<file path="src/rtl/snn_pkg.sv">
// snn_pkg: shared state encoding, Q.12 constants and saturating add for the LIF neuron units
package snn_pkg;

    typedef enum logic [2:0] {IDLE, DECAY, FETCH, ACC, FIRE, WAIT3} state_t;

    localparam int D_Q12       = 614;
    localparam int PRES_Q12    = 0;
    localparam int PMIN_Q12    = -2048000;
    localparam int TH_INIT_Q12 = 15018;

    // a+b clamped to the signed w-bit range; callers sign-extend into 64 bits and truncate back
    function automatic logic signed [63:0] sat_add(input logic signed [63:0] a, input logic signed [63:0] b, input int w);
        logic signed [63:0] s, hi, lo;
        s  = a + b;
        hi = (64'sd1 <<< (w - 1)) - 64'sd1;
        lo = -hi - 64'sd1;
        return s > hi ? hi : s < lo ? lo : s;
    endfunction

endpackage

</file>
<file path="src/rtl/ref_timer.sv">
// ref_timer: refractory counter with one-shot dec pulse
//   clk, rst_n        clock, async active-low reset
//   tu_incre          time-unit tick, counts up to REF+1 and holds there
//   spike             qualified spike, restarts the count at 0 (beats tu_incre)
//   clr               per-image clear, forces the count to REF+1
//   refr              count has not yet reached REF+1
//   dec               one-cycle pulse the cycle after the count first equals DEC_AT
module ref_timer #(
    parameter int REF    = 30,
    parameter int DEC_AT = 21
) (
    input  logic clk,
    input  logic rst_n,
    input  logic tu_incre,
    input  logic spike,
    input  logic clr,
    output logic refr,
    output logic dec
);

    localparam int CW = $clog2(REF + 2);
    localparam logic [CW-1:0] TOP = CW'(REF + 1);
    localparam logic [CW-1:0] AT  = CW'(DEC_AT);

    logic [CW-1:0] cnt;
    logic at_q;

    assign refr = cnt != TOP;

    always_ff @(posedge clk or negedge rst_n)
        if (!rst_n) begin
            cnt  <= TOP;
            at_q <= 1'b0;
            dec  <= 1'b0;
        end else begin
            cnt  <= clr ? TOP : spike ? '0 : tu_incre && cnt != TOP ? cnt + CW'(1) : cnt;
            at_q <= !clr && cnt == AT;
            // the count can sit at DEC_AT for many cycles between ticks; pulse only on arrival
            dec  <= !clr && cnt == AT && !at_q;
        end

endmodule

</file>
<file path="src/rtl/pot_adder_gen.sv">
// pot_adder_gen: leaky integrate-and-fire membrane potential for one neuron
//   clk, rst_n                          clock, async active-low reset
//   clr                                 per-image clear (threshold kept)
//   tu_incre                            time-unit tick for the refractory timer
//   start_pp1/2/3                       decay / integrate-fire / integrate-wait-decide
//   pp3_go, won                         winner-take-all decision and its result
//   spike_in, data_r, addr_r            presynaptic spikes, weight RAM (1-cycle read latency)
//   thr_load, thr_in                    threshold write
//   potential, spike_pp                 membrane potential, fire flag
//   valid_pp1/2/3m/3                    one-cycle completion pulses
//   busy, start_err, refr, dec          status
module pot_adder_gen
    import snn_pkg::*;
#(
    parameter int NIN     = 784,
    parameter int W       = 32,
    parameter int AW      = 10,
    parameter int D       = D_Q12,
    parameter int PRES    = PRES_Q12,
    parameter int PMIN    = PMIN_Q12,
    parameter int TH_INIT = TH_INIT_Q12,
    parameter int REF     = 30,
    parameter int DEC_AT  = 21
) (
    input  logic           clk,
    input  logic           rst_n,
    input  logic           clr,
    input  logic           tu_incre,
    input  logic           start_pp1,
    input  logic           start_pp2,
    input  logic           start_pp3,
    input  logic           pp3_go,
    input  logic           won,
    input  logic [NIN-1:0] spike_in,
    input  logic [W-1:0]   data_r,
    input  logic           thr_load,
    input  logic [W-1:0]   thr_in,
    output logic [AW-1:0]  addr_r,
    output logic [W-1:0]   potential,
    output logic           spike_pp,
    output logic           valid_pp1,
    output logic           valid_pp2,
    output logic           valid_pp3m,
    output logic           valid_pp3,
    output logic           busy,
    output logic           start_err,
    output logic           refr,
    output logic           dec
);

    localparam logic signed [W-1:0] P_D    = W'(D);
    localparam logic signed [W-1:0] P_RES  = W'(PRES);
    localparam logic signed [W-1:0] P_MIN  = W'(PMIN);
    localparam logic signed [W-1:0] P_TH   = W'(TH_INIT);
    localparam logic [AW-1:0]       LAST   = AW'(NIN - 1);

    function automatic logic signed [W-1:0] sadd(input logic signed [W-1:0] a, input logic signed [W-1:0] b);
        return W'(sat_add(64'(a), 64'(b), W));
    endfunction

    state_t state, state_nx;
    logic signed [W-1:0] pot, pot_nx, thr, thr_nx, half, fire_pot, lose_pot;
    logic [AW-1:0] addr_nx, pidx, pidx_nx;
    logic pend, pend_nx, m3, m3_nx, skip, skip_nx, fire_spk;
    logic spk_nx, v1_nx, v2_nx, v3m_nx, v3_nx, serr_nx;

    assign potential = pot;
    assign busy      = state != IDLE;

    assign half     = thr >>> 1;
    assign fire_spk = pot >= P_MIN && pot > thr;
    assign fire_pot = pot < P_MIN || pot > thr ? P_RES : pot > P_RES ? sadd(pot, -P_D) : pot;
    assign lose_pot = pot > sadd(half, P_RES) ? sadd(pot, -half) : P_RES;

    ref_timer #(.REF(REF), .DEC_AT(DEC_AT)) u_ref (
        .clk      (clk),
        .rst_n    (rst_n),
        .tu_incre (tu_incre),
        .spike    ((valid_pp2 | valid_pp3) & spike_pp),
        .clr      (clr),
        .refr     (refr),
        .dec      (dec)
    );

    // pend/pidx trail addr_r by one edge so each add lines up with the RAM read latency
    always_comb begin
        state_nx = state;
        pot_nx   = pend && spike_in[pidx] ? sadd(pot, $signed(data_r)) : pot;
        addr_nx  = addr_r;
        spk_nx   = spike_pp;
        v1_nx    = 1'b0;
        v2_nx    = 1'b0;
        v3m_nx   = 1'b0;
        v3_nx    = 1'b0;
        serr_nx  = !clr && state != IDLE && (start_pp1 || start_pp2 || start_pp3);
        pend_nx  = state == FETCH;
        pidx_nx  = addr_r;
        m3_nx    = m3;
        skip_nx  = skip;
        thr_nx   = thr_load ? $signed(thr_in) : thr;
        if (clr) begin
            state_nx = IDLE;
            pot_nx   = P_RES;
            addr_nx  = '0;
            pend_nx  = 1'b0;
        end else begin
            case (state)
                IDLE:
                    if (start_pp1)
                        state_nx = DECAY;
                    else if (start_pp2 || start_pp3) begin
                        m3_nx   = !start_pp2;
                        skip_nx = refr;
                        if (refr) begin
                            spk_nx   = start_pp2 ? 1'b0 : spike_pp;
                            v2_nx    = start_pp2;
                            v3m_nx   = !start_pp2;
                            state_nx = start_pp2 ? IDLE : WAIT3;
                        end else
                            state_nx = FETCH;
                    end
                DECAY: begin
                    pot_nx   = refr || pot <= P_RES ? pot : sadd(pot, -P_D);
                    spk_nx   = 1'b0;
                    v1_nx    = 1'b1;
                    state_nx = IDLE;
                end
                FETCH: begin
                    addr_nx  = addr_r == LAST ? '0 : addr_r + AW'(1);
                    state_nx = addr_r == LAST ? ACC : FETCH;
                end
                ACC:
                    state_nx = FIRE;
                FIRE:
                    if (m3) begin
                        v3m_nx   = 1'b1;
                        state_nx = WAIT3;
                    end else begin
                        pot_nx   = fire_pot;
                        spk_nx   = fire_spk;
                        v2_nx    = 1'b1;
                        state_nx = IDLE;
                    end
                WAIT3:
                    if (pp3_go) begin
                        pot_nx   = skip ? pot : won ? fire_pot : lose_pot;
                        spk_nx   = !skip && won && fire_spk;
                        v3_nx    = 1'b1;
                        state_nx = IDLE;
                    end
                default:
                    state_nx = IDLE;
            endcase
        end
    end

    always_ff @(posedge clk or negedge rst_n)
        if (!rst_n) begin
            state      <= IDLE;
            pot        <= P_RES;
            thr        <= P_TH;
            addr_r     <= '0;
            spike_pp   <= 1'b0;
            valid_pp1  <= 1'b0;
            valid_pp2  <= 1'b0;
            valid_pp3m <= 1'b0;
            valid_pp3  <= 1'b0;
            start_err  <= 1'b0;
            pend       <= 1'b0;
            pidx       <= '0;
            m3         <= 1'b0;
            skip       <= 1'b0;
        end else begin
            state      <= state_nx;
            pot        <= pot_nx;
            thr        <= thr_nx;
            addr_r     <= addr_nx;
            spike_pp   <= spk_nx;
            valid_pp1  <= v1_nx;
            valid_pp2  <= v2_nx;
            valid_pp3m <= v3m_nx;
            valid_pp3  <= v3_nx;
            start_err  <= serr_nx;
            pend       <= pend_nx;
            pidx       <= pidx_nx;
            m3         <= m3_nx;
            skip       <= skip_nx;
        end

endmodule
</file>
<file path="config.mk">
export PLATFORM = ihp-sg13g2
export DESIGN_NAME = pot_adder_gen
export DESIGN_NICKNAME = d
export VERILOG_FILES = /design/src/rtl/snn_pkg.sv /design/src/rtl/ref_timer.sv /design/src/rtl/pot_adder_gen.sv
export SDC_FILE = /design/constraint.sdc
export NUM_CORES = 1
export LEC_CHECK = 0
export ABC_AREA = 1
export BUFFER_PORTS_ARGS = -buffer_cell sg13g2_buf_4
export CAP_MARGIN = 20
export CORE_AREA = 20 20 292 295
export DETAILED_ROUTE_END_ITERATION = 10
export DIE_AREA = 0 0 312 315
export PLACE_DENSITY = 0.79
export SYNTH_ARGS = -nofsm -noshare
export SYNTH_HDL_FRONTEND = slang
export SYNTH_SLANG_ARGS = --single-unit
export TNS_END_PERCENT = 50
</file>
<file path="constraint.sdc">
create_clock -name clk -period 6.3 [get_ports clk]
set_input_delay 0.315 -clock clk [delete_from_list [all_inputs] [get_ports clk]]
set_output_delay 0.315 -clock clk [all_outputs]
set_load 0.1 [all_outputs]
</file>
==> results.rst, run 1 <==
.. list-table::
   :header-rows: 1

   * - Metric
     - Value
   * - Result of the run
     - finished, violations left
   * - Violations in the final reports
     - fanout limit
   * - Final hold violation count
     - 0
   * - Unrepaired setup endpoints after global routing
     - no
   * - Height of the die
     - between 300 and 400 microns
   * - Final Slew Violations
     - 0
   * - Register-to-register setup slack
     - 2070 ps
   * - Number of input and output port buffers inserted
     - approximately 910
   * - Post-synthesis register bit count
     - ~100
   * - Placed insts
     - 4109
   * - Area used by multi-input combinational logic
     - 22300 sq um
   * - Worst-Margin Slew
     - 433 ps
   * - HPWL reported at the end of detailed placement
     - roughly 130 mm
   * - Worst stage delay on the critical path
     - roughly 360 ps
   * - Signed area change from the synthesized netlist to the final layout
     - 41.2%
   * - Most common cell on crit path
     - nand3_1
   * - Initial antenna violation count
     - 0
   * - CTS Buf Count
     - 17
   * - Die Outline Area
     - just under 100000 sq um
   * - Number of sinks on the clock net
     - about 100
   * - Total global-route track usage
     - 0.191
   * - Most frequent cells after synthesis
     - nand2_1, a21oi_1, nand3_1, o21ai_1, inv_1
   * - Setup violators final
     - 0
   * - Non-Filler Instances
     - 4135
   * - Total number of vias
     - around 27000
   * - Utilization after layout
     - 0.618
   * - Root Driver
     - buf_8
   * - Tightest Hold Check Type
     - input pin to flop
   * - Number of top-level pins
     - between 900 and 1000
   * - GPL Wtd Cong
     - ~0.78
   * - Number of setup buffers added after CTS
     - 0
   * - Origin of the critical flop-to-flop path
     - potential[1]
   * - Final WL
     - 150 mm
   * - Worst endpoint data arrival time
     - approximately 4400 ps
   * - Fill cells
     - about 4300
   * - Post-Synthesis Cells
     - approximately 3100
   * - Achievable frequency
     - 0.236 GHz
   * - Element type at the critical path start
     - flop
   * - Data required time of the critical path
     - between 6000 and 7000 ps
   * - Total congestion overflow after global routing
     - 0
   * - Post-route ant nets
     - 0
   * - CORE AREA
     - ~74000 sq um
   * - Syn nets
     - roughly 4000
   * - Final net count
     - 4986
   * - Cell with the most instances after synthesis
     - nand2_1
   * - Power per unit of standard cell area
     - 113 nW/um^2
   * - Number of stages on the worst hold path
     - 2
   * - Number of design rule violations left after detail routing
     - 0
   * - H-tree depth
     - 4
   * - Max IR drop VDD
     - around 6000 uV
   * - Shortest period the worst path allows
     - about 4200 ps
   * - Fin crit share
     - 0.672
   * - Static leakage
     - roughly 2100 nW
   * - First-pass GRT wire length
     - between 200 and 250 mm
   * - Area fraction of the dominant cell type after synthesis
     - 0.156
   * - Fraction of layout cells with a size suffix above 1
     - 0.255
   * - Max-fanout violation count
     - 1
   * - CTS tree
     - done
   * - Maximum number of pins on one net before global-route repair
     - 17
   * - Number of tap cells inserted
     - 0
   * - Number of global-route vias before repair
     - 25027
   * - Worst Reg2Reg Path Length in Cells
     - 39
   * - Clock slew seen by the registers of the worst setup and hold paths
     - ~30 ps
   * - Reg area
     - 5050 sq um
   * - Post-Syn Area
     - about 32000 sq um
   * - Top_reg_cell synth
     - dfrbpq_1
   * - Startpoint of the tightest hold check path
     - thr_in[5]
   * - Top cells by area in the synthesized netlist
     - dfrbpq_1, a21oi_1, nand2_1, nand3_1, o21ai_1
   * - Type of the worst setup path
     - flop to flop
   * - Worst Path Max Fanout
     - 8
   * - Count of cells resized by post-cts repair
     - 0
   * - Count of maximum capacitance violations
     - 0
   * - Per-cell via count in the routed design
     - 6.43
   * - Number of detailed-routing iterations run before antenna repair
     - 5
   * - Post-CTS Hold Buffers
     - 0
   * - Hold Worst Slack
     - between 150 and 200 ps
   * - Mapped Avg Cell Area
     - between 10 and 15 sq um
   * - Worst setup EP type
     - flop
   * - Maximum number of buffers from clock root to sink
     - 2
   * - Mean routed wirelength per cell
     - around 36 microns
   * - Capture instance of the worst register-to-register path
     - potential[10]
   * - Effective utilization at floorplan
     - 0.438
   * - Cell row count
     - 72
   * - Synth area leader
     - dfrbpq_1
   * - Part of the Yosys area used for sequential elements
     - 0.156
   * - Drt initial violations
     - about 2400
   * - Horizontal die dimension
     - between 300 and 400 microns
   * - Count of antenna diodes in the layout
     - 0
   * - Setup TNS after final layout
     - 0 ps
   * - Clock tree skew after final layout
     - roughly 5.7 ps
   * - Highest-delay cell along the critical path
     - nand3_1
   * - Count of different cell masters after synthesis
     - 38
   * - Power after layout
     - 5.15 mW
   * - Capture endpoint of the worst hold path
     - thr[5]
   * - Number of warning messages in the yosys log
     - 1
   * - Worst slew margin relative to its limit
     - 0.827
   * - Clock Latency Late Sink
     - 310 ps
## cells in the final DEF, fill, tap and decap left out
master	count
a221oi_1	51
dfrbpq_1	103
nand3b_1	10
nor2b_2	1
and2_1	18
buf_2	1
nor4_2	1
or2_2	1
xnor2_1	34
nor2_1	196
o21ai_1	321
nand3_1	323
buf_16	16
a22oi_1	46
a21oi_1	458
a21oi_2	9
xor2_1	21
nand2_2	38
nand2b_1	171
or4_1	1
nor2_2	20
nor3_2	6
nor4_1	18
buf_1	329
nand4_1	25
a21o_1	113
and4_1	2
nand2b_2	3
nand2_1	472
nor3_1	42
inv_4	25
inv_1	299
nor2b_1	27
buf_4	908
or2_1	1
inv_2	24
buf_8	1
## worst max path at each step
stage | startpoint | end | slack [ps]
floorplan | potential[1] | potential[15] | 2800
global placement | potential[1] | potential[11] | 2270
detailed placement | potential[1] | potential[10] | 2180
CTS | potential[1] | potential[10] | 2130
global route | potential[1] | potential[11] | 1650
finish | potential[1] | potential[10] | 2070
## sequential cells by signal, indices dropped and copies added, names as in the netlist
register and count:
u_ref.at_q 1, thr 32, u_ref.dec 1, valid_pp1 1, addr_r 10, pend 1, state 3, valid_pp3 1
valid_pp3m 1, u_ref.cnt 5, pidx 10, m3 1, potential 32, valid_pp2 1, skip 1, spike_pp 1
start_err 1
## worst max-delay path, delay by kind of cell, from the launching register on
family / cells / cell delay, ps
compound gates: 3 / 220
simple gates: 32 / 2930
flops: 1 / 270
buf+inv: 4 / 690
## cell families (layout without fill, tap and decap cells)
kind of cell / count (synthesis) / after routing / share of synthesized area
and+or+nand+nor: 1376 / 1376 / 0.358
buffers and inverters: 599 / 1603 / 0.157
DFF: 103 / 103 / 0.156
AOI/OAI and AO/OA: 998 / 998 / 0.305
xor gates and xnor gates: 55 / 55 / 0.0247
## metrics by stage
step | instance area [sq um] | setup slack, ps
global placement | 44900 | 2270
CTS | 45700 | 2130
finish | 45700 | 2070
detailed placement | 44900 | 2180
floorplan | 32400 | 2800
global route | 45700 | 1650
## final cells by class
cell class	instances	share of cell area
clock buffer	17	0.0164
timing repair buffer	1238	0.341
multi-input combinational	2429	0.487
inverter	339	0.0443
clock inverter	9	0.00107
sequential	103	0.110
## where the power goes
| group | total, mW | internal [mW] | switching, mW |
|---|---|---|---|
| sequential | 1.19 | 1.06 | 0.131 |
| clock | 0.597 | 0.385 | 0.210 |
| combinational | 3.37 | 1.29 | 2.08 |
| total | 5.15 | 2.73 | 2.42 |
## layer usage
layer / vias to the layer above / GRT usage / wire (microns)
Metal4: 63 / 0.0224 / 13700
Metal3: 1531 / 0.318 / 69600
Metal1: 12589 / - / -
Metal2: 12410 / 0.432 / 64800
Metal5: - / 0.00544 / 1400
(Power assumes the default switching activity.)
==> inputs of run 2 (changes only) <==
--- a/config.mk
+++ b/config.mk
@@ -5,13 +5,13 @@
 export SDC_FILE = /design/constraint.sdc
 export NUM_CORES = 1
 export LEC_CHECK = 0
-export ABC_AREA = 1
+export ABC_AREA = 0
 export BUFFER_PORTS_ARGS = -buffer_cell sg13g2_buf_4
 export CAP_MARGIN = 20
-export CORE_AREA = 20 20 292 295
+export CORE_AREA = 20 20 290 293
 export DETAILED_ROUTE_END_ITERATION = 10
-export DIE_AREA = 0 0 312 315
-export PLACE_DENSITY = 0.79
+export DIE_AREA = 0 0 310 313
+export PLACE_DENSITY = 0.77
 export SYNTH_ARGS = -nofsm -noshare
 export SYNTH_HDL_FRONTEND = slang
 export SYNTH_SLANG_ARGS = --single-unit
==> constraint.sdc (replaced) <==
create_clock -name clk -period 3.9 [get_ports clk]
set_input_delay 0.195 -clock clk [delete_from_list [all_inputs] [get_ports clk]]
set_output_delay 0.195 -clock clk [all_outputs]
set_load 0.1 [all_outputs]
==> run 2 against run 1 <==
Effect of this change: clock power rose by 62%; the flow still finishes with violations (fanout limit); count of clock-buffer cells in the layout did not move; global-route usage fell by 1.5 points; worst setup slack got worse by 1500 ps; power rose by 61%; critical endpoint is now potential[15]; core utilization fell by 1.2 points; cell count fell by 29%; flip-flop and latch count did not move; die area fell by 1.3%; routed wire length fell by 8.5%; critical path depth fell by 23; first-iteration DRC count fell by 11%.
==> results.rst, run 2 <==
.. list-table::
   :header-rows: 1

   * - Metric
     - Value
   * - Count of different cell masters after synthesis
     - 37 (-2.6%)
   * - Non-Filler Instances
     - 2925 (-29%)
   * - Worst Reg2Reg Path Length in Cells
     - 16 (-59%)
   * - Register-to-register setup slack
     - 600 ps (-1470 ps)
   * - Pre-CTS WS
     - 670 ps (-1510 ps)
   * - Mean routed wirelength per cell
     - 46.8 microns (+29%)
   * - Setup TNS after final layout
     - 0 ps (unchanged)
   * - Number of stages on the worst hold path
     - 2 (unchanged)
   * - Post-Synthesis Cells
     - 2031 (-35%)
   * - Top cells by area in the synthesized netlist
     - mux4_1, dfrbpq_1, o21ai_1, nand2_1, a21oi_1
   * - CORE AREA
     - 72400 sq um (-2.1%)
   * - Max-fanout violation count
     - 1 (unchanged)
   * - Height of the die
     - 313 microns (-0.63%)
   * - Total global-route track usage
     - 0.176 (-0.0152)
   * - Clock Latency Late Sink
     - 320 ps (about the same)
   * - Post-route ant nets
     - 0 (unchanged)
   * - Fraction of layout cells with a size suffix above 1
     - 0.329 (+0.0743)
   * - Worst slew margin relative to its limit
     - 0.779 (-0.0482)
   * - Max IR drop VDD
     - 4840 uV (-19%)
   * - Total number of vias
     - 21377 (-20%)
   * - First-pass GRT wire length
     - 186 mm (-10%)
   * - Area fraction of the dominant cell type after synthesis
     - 0.303 (+0.147)
   * - Number of detailed-routing iterations run before antenna repair
     - 5 (unchanged)
   * - Drt initial violations
     - 2103 (-11%)
   * - Most frequent cells in the layout
     - buf_4, mux4_1, o21ai_1
   * - Most frequent cells after synthesis
     - mux4_1, o21ai_1, nand2_1, buf_1, nor2_1
   * - Smallest setup slack after layout
     - 596 ps (-1470 ps)
   * - Power per unit of standard cell area
     - 189 nW/um^2 (+68%)
   * - Number of input and output port buffers inserted
     - 908 (unchanged)
   * - Number of setup buffers added after CTS
     - 0 (unchanged)
   * - Number of warning messages in the yosys log
     - 1 (unchanged)
   * - Unrepaired setup endpoints after global routing
     - no
   * - Capture instance of the worst register-to-register path
     - potential[15]
   * - Worst Path Max Fanout
     - 8 (unchanged)
   * - Maximum number of pins on one net before global-route repair
     - 17 (unchanged)
   * - Violations in the final reports
     - fanout limit
   * - Number of top-level pins
     - 909 (unchanged)
   * - Number of global-route vias before repair
     - 20145 (-20%)
   * - Post-synthesis register bit count
     - 103 (unchanged)
   * - Signed area change from the synthesized netlist to the final layout
     - 42.9%
   * - Startpoint of the tightest hold check path
     - thr_in[11]
   * - Worst setup EP type
     - flop
   * - Element type at the critical path start
     - flop
   * - Internal Dissipation
     - 4.63 mW (+70%)
   * - Placed insts
     - 2897 (-29%)
   * - GPL Wtd Cong
     - 0.826 (+6.3%)
   * - Root Driver
     - buf_8
   * - Final hold violation count
     - 0 (unchanged)
   * - Origin of the critical flop-to-flop path
     - pidx[2]
   * - Worst-Margin Slew
     - 553 ps (+121 ps)
   * - Number of design rule violations left after detail routing
     - 0 (unchanged)
   * - Shortest period the worst path allows
     - 3300 ps (-928 ps)
   * - Switching part of the total power
     - 0.442 (-0.0271)
   * - Crit-path cells
     - buf_2, buf_2, buf_1, mux4_1, mux2_1, mux4_1, a22oi_1, a21o_1, nand3_1, and4_1, inv_1, buf_1, a21oi_1, a221oi_1, o21ai_1, a21o_1
   * - Total congestion overflow after global routing
     - 0 (unchanged)
   * - Top_reg_cell synth
     - dfrbpq_1
   * - Count of maximum capacitance violations
     - 0 (unchanged)
   * - Final WL
     - 137 mm (-8.5%)
   * - Data required time of the critical path
     - 4080 ps (-2390 ps)
   * - Final Slew Violations
     - 0 (unchanged)
   * - Maximum number of buffers from clock root to sink
     - 2 (unchanged)
   * - H-tree depth
     - 4 (unchanged)
   * - CTS tree
     - done
   * - Net Switching
     - 3.67 mW (+52%)
   * - Leading cell type in the layout, fill and taps excluded
     - buf_4
   * - Cell with the most instances after synthesis
     - mux4_1
   * - Result of the run
     - finished, violations left
   * - Fin crit share
     - 0.847 (+0.175)
   * - Number of sinks on the clock net
     - 103 (unchanged)
   * - Clock slew seen by the registers of the worst setup and hold paths
     - 30 ps (about the same)
   * - Static leakage
     - 2180 nW (+5.0%)
   * - Capture endpoint of the worst hold path
     - thr[11]
   * - Final net count
     - 3776 (-24%)
   * - HPWL reported at the end of detailed placement
     - 123 mm (-7.8%)
   * - Cell row count
     - 71 (-1.4%)
   * - CTS Buf Count
     - 17 (unchanged)
   * - Syn nets
     - 2889 (-28%)
   * - Count of cells resized by post-cts repair
     - 0 (unchanged)
   * - Effective utilization at floorplan
     - 0.424 (-0.0137)
   * - Setup violators final
     - 0 (unchanged)
   * - Hold Worst Slack
     - 37.0 ps (-115 ps)
   * - Per-cell via count in the routed design
     - 7.31 (+14%)
   * - Clock tree skew after final layout
     - 27.2 ps (+21.5 ps)
   * - Die Outline Area
     - 97000 sq um (-1.3%)
   * - Worst endpoint data arrival time
     - 3480 ps (-930 ps)
   * - Post-Syn Area
     - 30700 sq um (-5.2%)
   * - Mapped Avg Cell Area
     - 15.1 sq um (+46%)
   * - Worst stage delay on the critical path
     - 380 ps (+20 ps)
   * - Post-CTS Hold Buffers
     - 0 (unchanged)
   * - Fill cells
     - 3723 (-14%)
   * - Clock network power share
     - 0.117 (about the same)
   * - Tightest Hold Check Type
     - input pin to flop
   * - Number of tap cells inserted
     - 0 (unchanged)
   * - Horizontal die dimension
     - 310 microns (-0.64%)
   * - Fraction of power consumed by sequential logic
     - 0.229 (about the same)
   * - Achievable frequency
     - 0.303 GHz (+28%)
   * - Synth area leader
     - mux4_1
   * - Count of antenna diodes in the layout
     - 0 (unchanged)
   * - Initial antenna violation count
     - 0 (unchanged)
   * - Logic gate share of total power
     - 0.655 (about the same)
   * - Type of the worst setup path
     - flop to flop
   * - Power after layout
     - 8.31 mW (+61%)
   * - Part of the Yosys area used for sequential elements
     - 0.164 (+0.00848)
   * - Highest-delay cell along the critical path
     - dfrbpq_1
## run 2: cell types whose count changed in the layout (fill, tap and decap cells not counted), moves of 118 or more
cell / change
nand2_1: -309
inv_1: -208
a21oi_1: -331
mux4_1: +244
nand2b_1: -121
nand3_1: -261
buf_1: -118
## run 2: power by group through the flow
stage | Sequential (mW) | Combinational, mW | Clock, mW
6_report | 1.90 | 5.44 | 0.969
5_1_grt | 1.92 | 5.75 | 1.02
4_1_cts | 1.89 | 5.33 | 0.978
3_5_place_dp | 1.91 | 5.29 | 0
3_3_place_gp | 1.90 | 5.21 | 0
2_1_floorplan | 2.18 | 3.47 | 0
## run 2: per-stage QoR
stage	cell area, sq um	util
2_1_floorplan	30700	-
3_3_place_gp	43000	0.594
3_5_place_dp	43000	0.594
4_1_cts	43800	0.605
5_1_grt	43900	0.606
6_report	43900	0.606
## run 2: cell families (layout without fill, tap and decap cells)
| family | Yosys count | in the layout | share of synthesized area |
|---|---|---|---|
| muxes | 270 | 270 | 0.318 |
| xor gates and xnor gates | 125 | 125 | 0.0591 |
| AOI/OAI and AO/OA | 504 | 504 | 0.166 |
| buffers and inverters | 359 | 1253 | 0.102 |
| DFF | 103 | 103 | 0.164 |
| and+or+nand+nor | 670 | 670 | 0.190 |
## run 2: metal layers
layer / GRT usage / wire length, microns / share of wire / vias to the layer above
Metal1: - / - / - / 9599
Metal2: 0.428 / 64500 / 0.47 / 10287
Metal3: 0.273 / 59500 / 0.44 / 1422
Metal4: 0.0200 / 12000 / 0.088 / 69
Metal5: 0.000838 / 742 / 0.0054 / -
## run 2: worst max path at each step
| stage | from | to | slack, ps | cells after the start |
|---|---|---|---|---|
| after floorplan | potential[8] | potential[26] | 1280 | 17 |
| after global placement | pidx[2] | potential[15] | 680 | 17 |
| after detailed placement | pidx[2] | potential[15] | 670 | 17 |
| after CTS | pidx[2] | potential[15] | 620 | 17 |
| after global routing | pidx[2] | potential[15] | 330 | 17 |
| final | pidx[2] | potential[15] | 600 | 16 |
## run 2: cell type report
cell class | count | area (sq um) | area share
Inverter | 82 | 446 | 0.0102
Clock inverter | 9 | 49.0 | 0.00112
Multi-Input combinational cell | 1569 | 22500 | 0.513
Timing Repair Buffer | 1145 | 15100 | 0.343
Sequential cell | 103 | 5050 | 0.115
Clock buffer | 17 | 749 | 0.0171
## run 2: critical path, delay by kind of cell (launching register included)
kind,cells,cell delay [ps]
mux,3,650
compound gates,6,690
flops,1,380
simple gates,2,320
buf+inv,5,1130
==> inputs of run 3 (changes only) <==
--- a/config.mk
+++ b/config.mk
@@ -8,10 +8,10 @@
 export ABC_AREA = 0
 export BUFFER_PORTS_ARGS = -buffer_cell sg13g2_buf_4
 export CAP_MARGIN = 20
-export CORE_AREA = 20 20 290 293
+export CORE_AREA = 20 20 288 291
 export DETAILED_ROUTE_END_ITERATION = 10
-export DIE_AREA = 0 0 310 313
-export PLACE_DENSITY = 0.77
+export DIE_AREA = 0 0 308 311
+export PLACE_DENSITY = 0.81
 export SYNTH_ARGS = -nofsm -noshare
 export SYNTH_HDL_FRONTEND = slang
 export SYNTH_SLANG_ARGS = --single-unit
==> constraint.sdc (replaced) <==
create_clock -name clk -period 2.8 [get_ports clk]
set_input_delay 0.14 -clock clk [delete_from_list [all_inputs] [get_ports clk]]
set_output_delay 0.14 -clock clk [all_outputs]
set_load 0.1 [all_outputs]
==> run 3 against run 2 <==
Effect of this change: the flow still finishes with violations (fanout limit); count of clock-buffer cells in the layout unchanged; die area decreased by 1.3%; first-iteration DRC count decreased by 5.1%; worst setup slack got worse by 470 ps; final area increased by 3.5%.
==> results.rst, run 3 (synthesis results as in run 2) <==
.. list-table::
   :header-rows: 1

   * - Metric
     - Value
   * - Violations in the final reports
     - fanout limit
   * - Number of sinks on the clock net
     - 103 (unchanged)
   * - Clock Latency Late Sink
     - 310 ps (about the same)
   * - Number of top-level pins
     - 909 (unchanged)
   * - Tightest Hold Check Type
     - input pin to flop
   * - Achievable frequency
     - 0.374 GHz (+24%)
   * - Initial antenna violation count
     - 0 (unchanged)
   * - First-pass GRT wire length
     - 190 mm (+1.8%)
   * - Horizontal die dimension
     - 308 microns (-0.65%)
   * - Register-to-register setup slack
     - 130 ps (-470 ps)
   * - Root Driver
     - buf_8
   * - Drt initial violations
     - 1996 (-5.1%)
   * - Signed area change from the synthesized netlist to the final layout
     - 47.8%
   * - Leading cell type in the layout, fill and taps excluded
     - buf_4
   * - Final Slew Violations
     - 0 (unchanged)
   * - Total global-route track usage
     - 0.182 (+0.00637)
   * - Element type at the critical path start
     - flop
   * - Worst-Margin Slew
     - 449 ps (-104 ps)
   * - Effective utilization at floorplan
     - 0.433 (+0.00914)
   * - Number of detailed-routing iterations run before antenna repair
     - 5 (unchanged)
   * - Shortest period the worst path allows
     - 2670 ps (-630 ps)
   * - Total congestion overflow after global routing
     - 0 (unchanged)
   * - Worst Path Max Fanout
     - 5 (-3)
   * - Final WL
     - 141 mm (+3.3%)
   * - Clock slew seen by the registers of the worst setup and hold paths
     - 30 ps (about the same)
   * - GPL Wtd Cong
     - 0.709 (-14%)
   * - Count of antenna diodes in the layout
     - 0 (unchanged)
   * - Static leakage
     - 2030 nW (-6.5%)
   * - Non-Filler Cell Area, Final
     - 45400 sq um (+3.5%)
   * - Worst slew margin relative to its limit
     - 0.821 (+0.0417)
   * - H-tree depth
     - 4 (unchanged)
   * - Instance area at placement
     - 44100 sq um (+2.4%)
   * - Worst setup EP type
     - flop
   * - Die Outline Area
     - 95800 sq um (-1.3%)
   * - Mean routed wirelength per cell
     - 46.4 microns (-0.80%)
   * - Logic gate share of total power
     - 0.666 (+0.011)
   * - Result of the run
     - finished, violations left
   * - Clock network power share
     - 0.114 (-0.003)
   * - HPWL reported at the end of detailed placement
     - 127 mm (+3.4%)
   * - Net Switching
     - 5.27 mW (+43%)
   * - Fraction of power consumed by sequential logic
     - 0.220 (-0.009)
   * - Setup TNS after final layout
     - 0 ps (unchanged)
   * - Number of input and output port buffers inserted
     - 908 (unchanged)
   * - Final hold violation count
     - 0 (unchanged)
   * - Per-cell via count in the routed design
     - 7.22 (-1.2%)
   * - Type of the worst setup path
     - flop to flop
   * - Worst endpoint data arrival time
     - 2850 ps (-630 ps)
   * - Switching part of the total power
     - 0.441 (-0.00140)
   * - Max-fanout violation count
     - 1 (unchanged)
   * - Number of global-route vias before repair
     - 20592 (+2.2%)
   * - Max IR drop VDD
     - 7760 uV (+60%)
   * - Post-route ant nets
     - 0 (unchanged)
   * - Maximum number of pins on one net before global-route repair
     - 17 (unchanged)
   * - Setup violators final
     - 0 (unchanged)
   * - Cell row count
     - 70 (-1.4%)
   * - Final net count
     - 3896 (+3.2%)
   * - CORE AREA
     - 70900 sq um (-2.1%)
   * - CTS tree
     - done
   * - Number of tap cells inserted
     - 0 (unchanged)
   * - Total number of vias
     - 21996 (+2.9%)
   * - Fin crit share
     - 0.955 (+0.108)
   * - Data required time of the critical path
     - 2970 ps (-1110 ps)
   * - Unrepaired setup endpoints after global routing
     - yes
   * - Clock tree skew after final layout
     - 14.0 ps (-13.3 ps)
   * - Height of the die
     - 311 microns (-0.64%)
   * - Internal Dissipation
     - 6.69 mW (+44%)
   * - CTS Buf Count
     - 17 (unchanged)
   * - Number of design rule violations left after detail routing
     - 0 (unchanged)
   * - Count of maximum capacitance violations
     - 0 (unchanged)
   * - Maximum number of buffers from clock root to sink
     - 2 (unchanged)
   * - Fraction of layout cells with a size suffix above 1
     - 0.344 (+0.0143)
   * - Power per unit of standard cell area
     - 263 nW/um^2 (+39%)
   * - Most frequent cells in the layout
     - buf_4, mux4_1, buf_1
-- run 3: cell count changes in the layout (fill, tap and decap cells not counted), moves of 2 or more --
cell           delta
a21oi_1           -2
dlygate4sd3_1    +18
buf_2            +43
buf_1            +27
a21oi_2           +2
dfrbpq_1          -2
dfrbpq_2          +2
buf_8            +16
buf_4            +16
-- run 3: final cells by class --
class,count,area (sq um)
sequential,103,5050
clock inverter,9,49.0
clock buffer,17,749
inverter,82,448
multi-input combinational,1569,22500
timing repair buffer,1265,16500
fill,3445,25500
-- run 3: path summary, 6_finish.rpt --
path,from,endpoint,cells past startpoint
max,potential[8],potential[13],16
min,thr_in[17],thr[17],3
max reg2reg,potential[8],potential[13],16
min reg2reg,u_ref.at_q,u_ref.dec,1
max in group asynchronous,rst_n,spike_pp,4
min in group asynchronous,rst_n,potential[13],1
-- run 3: per-layer routing --
layer | wire length [microns] | vias to the layer above | global-route usage
Metal5 | 1050 | - | 0.00241
Metal4 | 14200 | 86 | 0.0324
Metal3 | 60300 | 1515 | 0.276
Metal2 | 65700 | 10543 | 0.436
Metal1 | - | 9852 | -
-- run 3: repair_timing --
action,4_1_cts,5_1_grt
endpoints found under the hold margin,19,1
gates resized for setup,7,27
hold buffers,19,1
setup buffers,0,6
endpoints found under the setup margin,28,29
pin swaps,0,10
-- run 3: power by group through the flow --
stage	Clock (mW)	Sequential [mW]	Combinational, mW
floorplan	0	3.03	4.84
global placement	0	2.62	7.50
detailed placement	0	2.63	7.66
CTS	1.37	2.62	7.73
global route	1.41	2.65	8.38
finish	1.36	2.63	7.97
-- run 3: critical path, cell delays in order (launching register included) --
cell and delay [ps]:
dfrbpq_1 220, xnor2_1 120, or3_2 200, nor4_2 140
a221oi_1 100, buf_2 120, a221oi_1 250, or4_1 220
buf_1 120, a221oi_1 120, nand2b_1 90, nand4_1 190
a21oi_1 170, buf_2 150, buf_1 160, nand2_1 80
nand4_1 80
-- run 3: stage by stage --
stage	util	instances	total power [mW]	hold slack (ps)	setup WS [ps]
global placement	0.622	2992	10.1	219	97.9
floorplan	-	2031	7.87	212	179
global route	0.640	3045	12.4	16.1	-5.62
detailed placement	0.622	2993	10.3	223	-212
CTS	0.638	3038	11.7	1.41	8.69
finish	0.640	3045	12.0	23.4	126
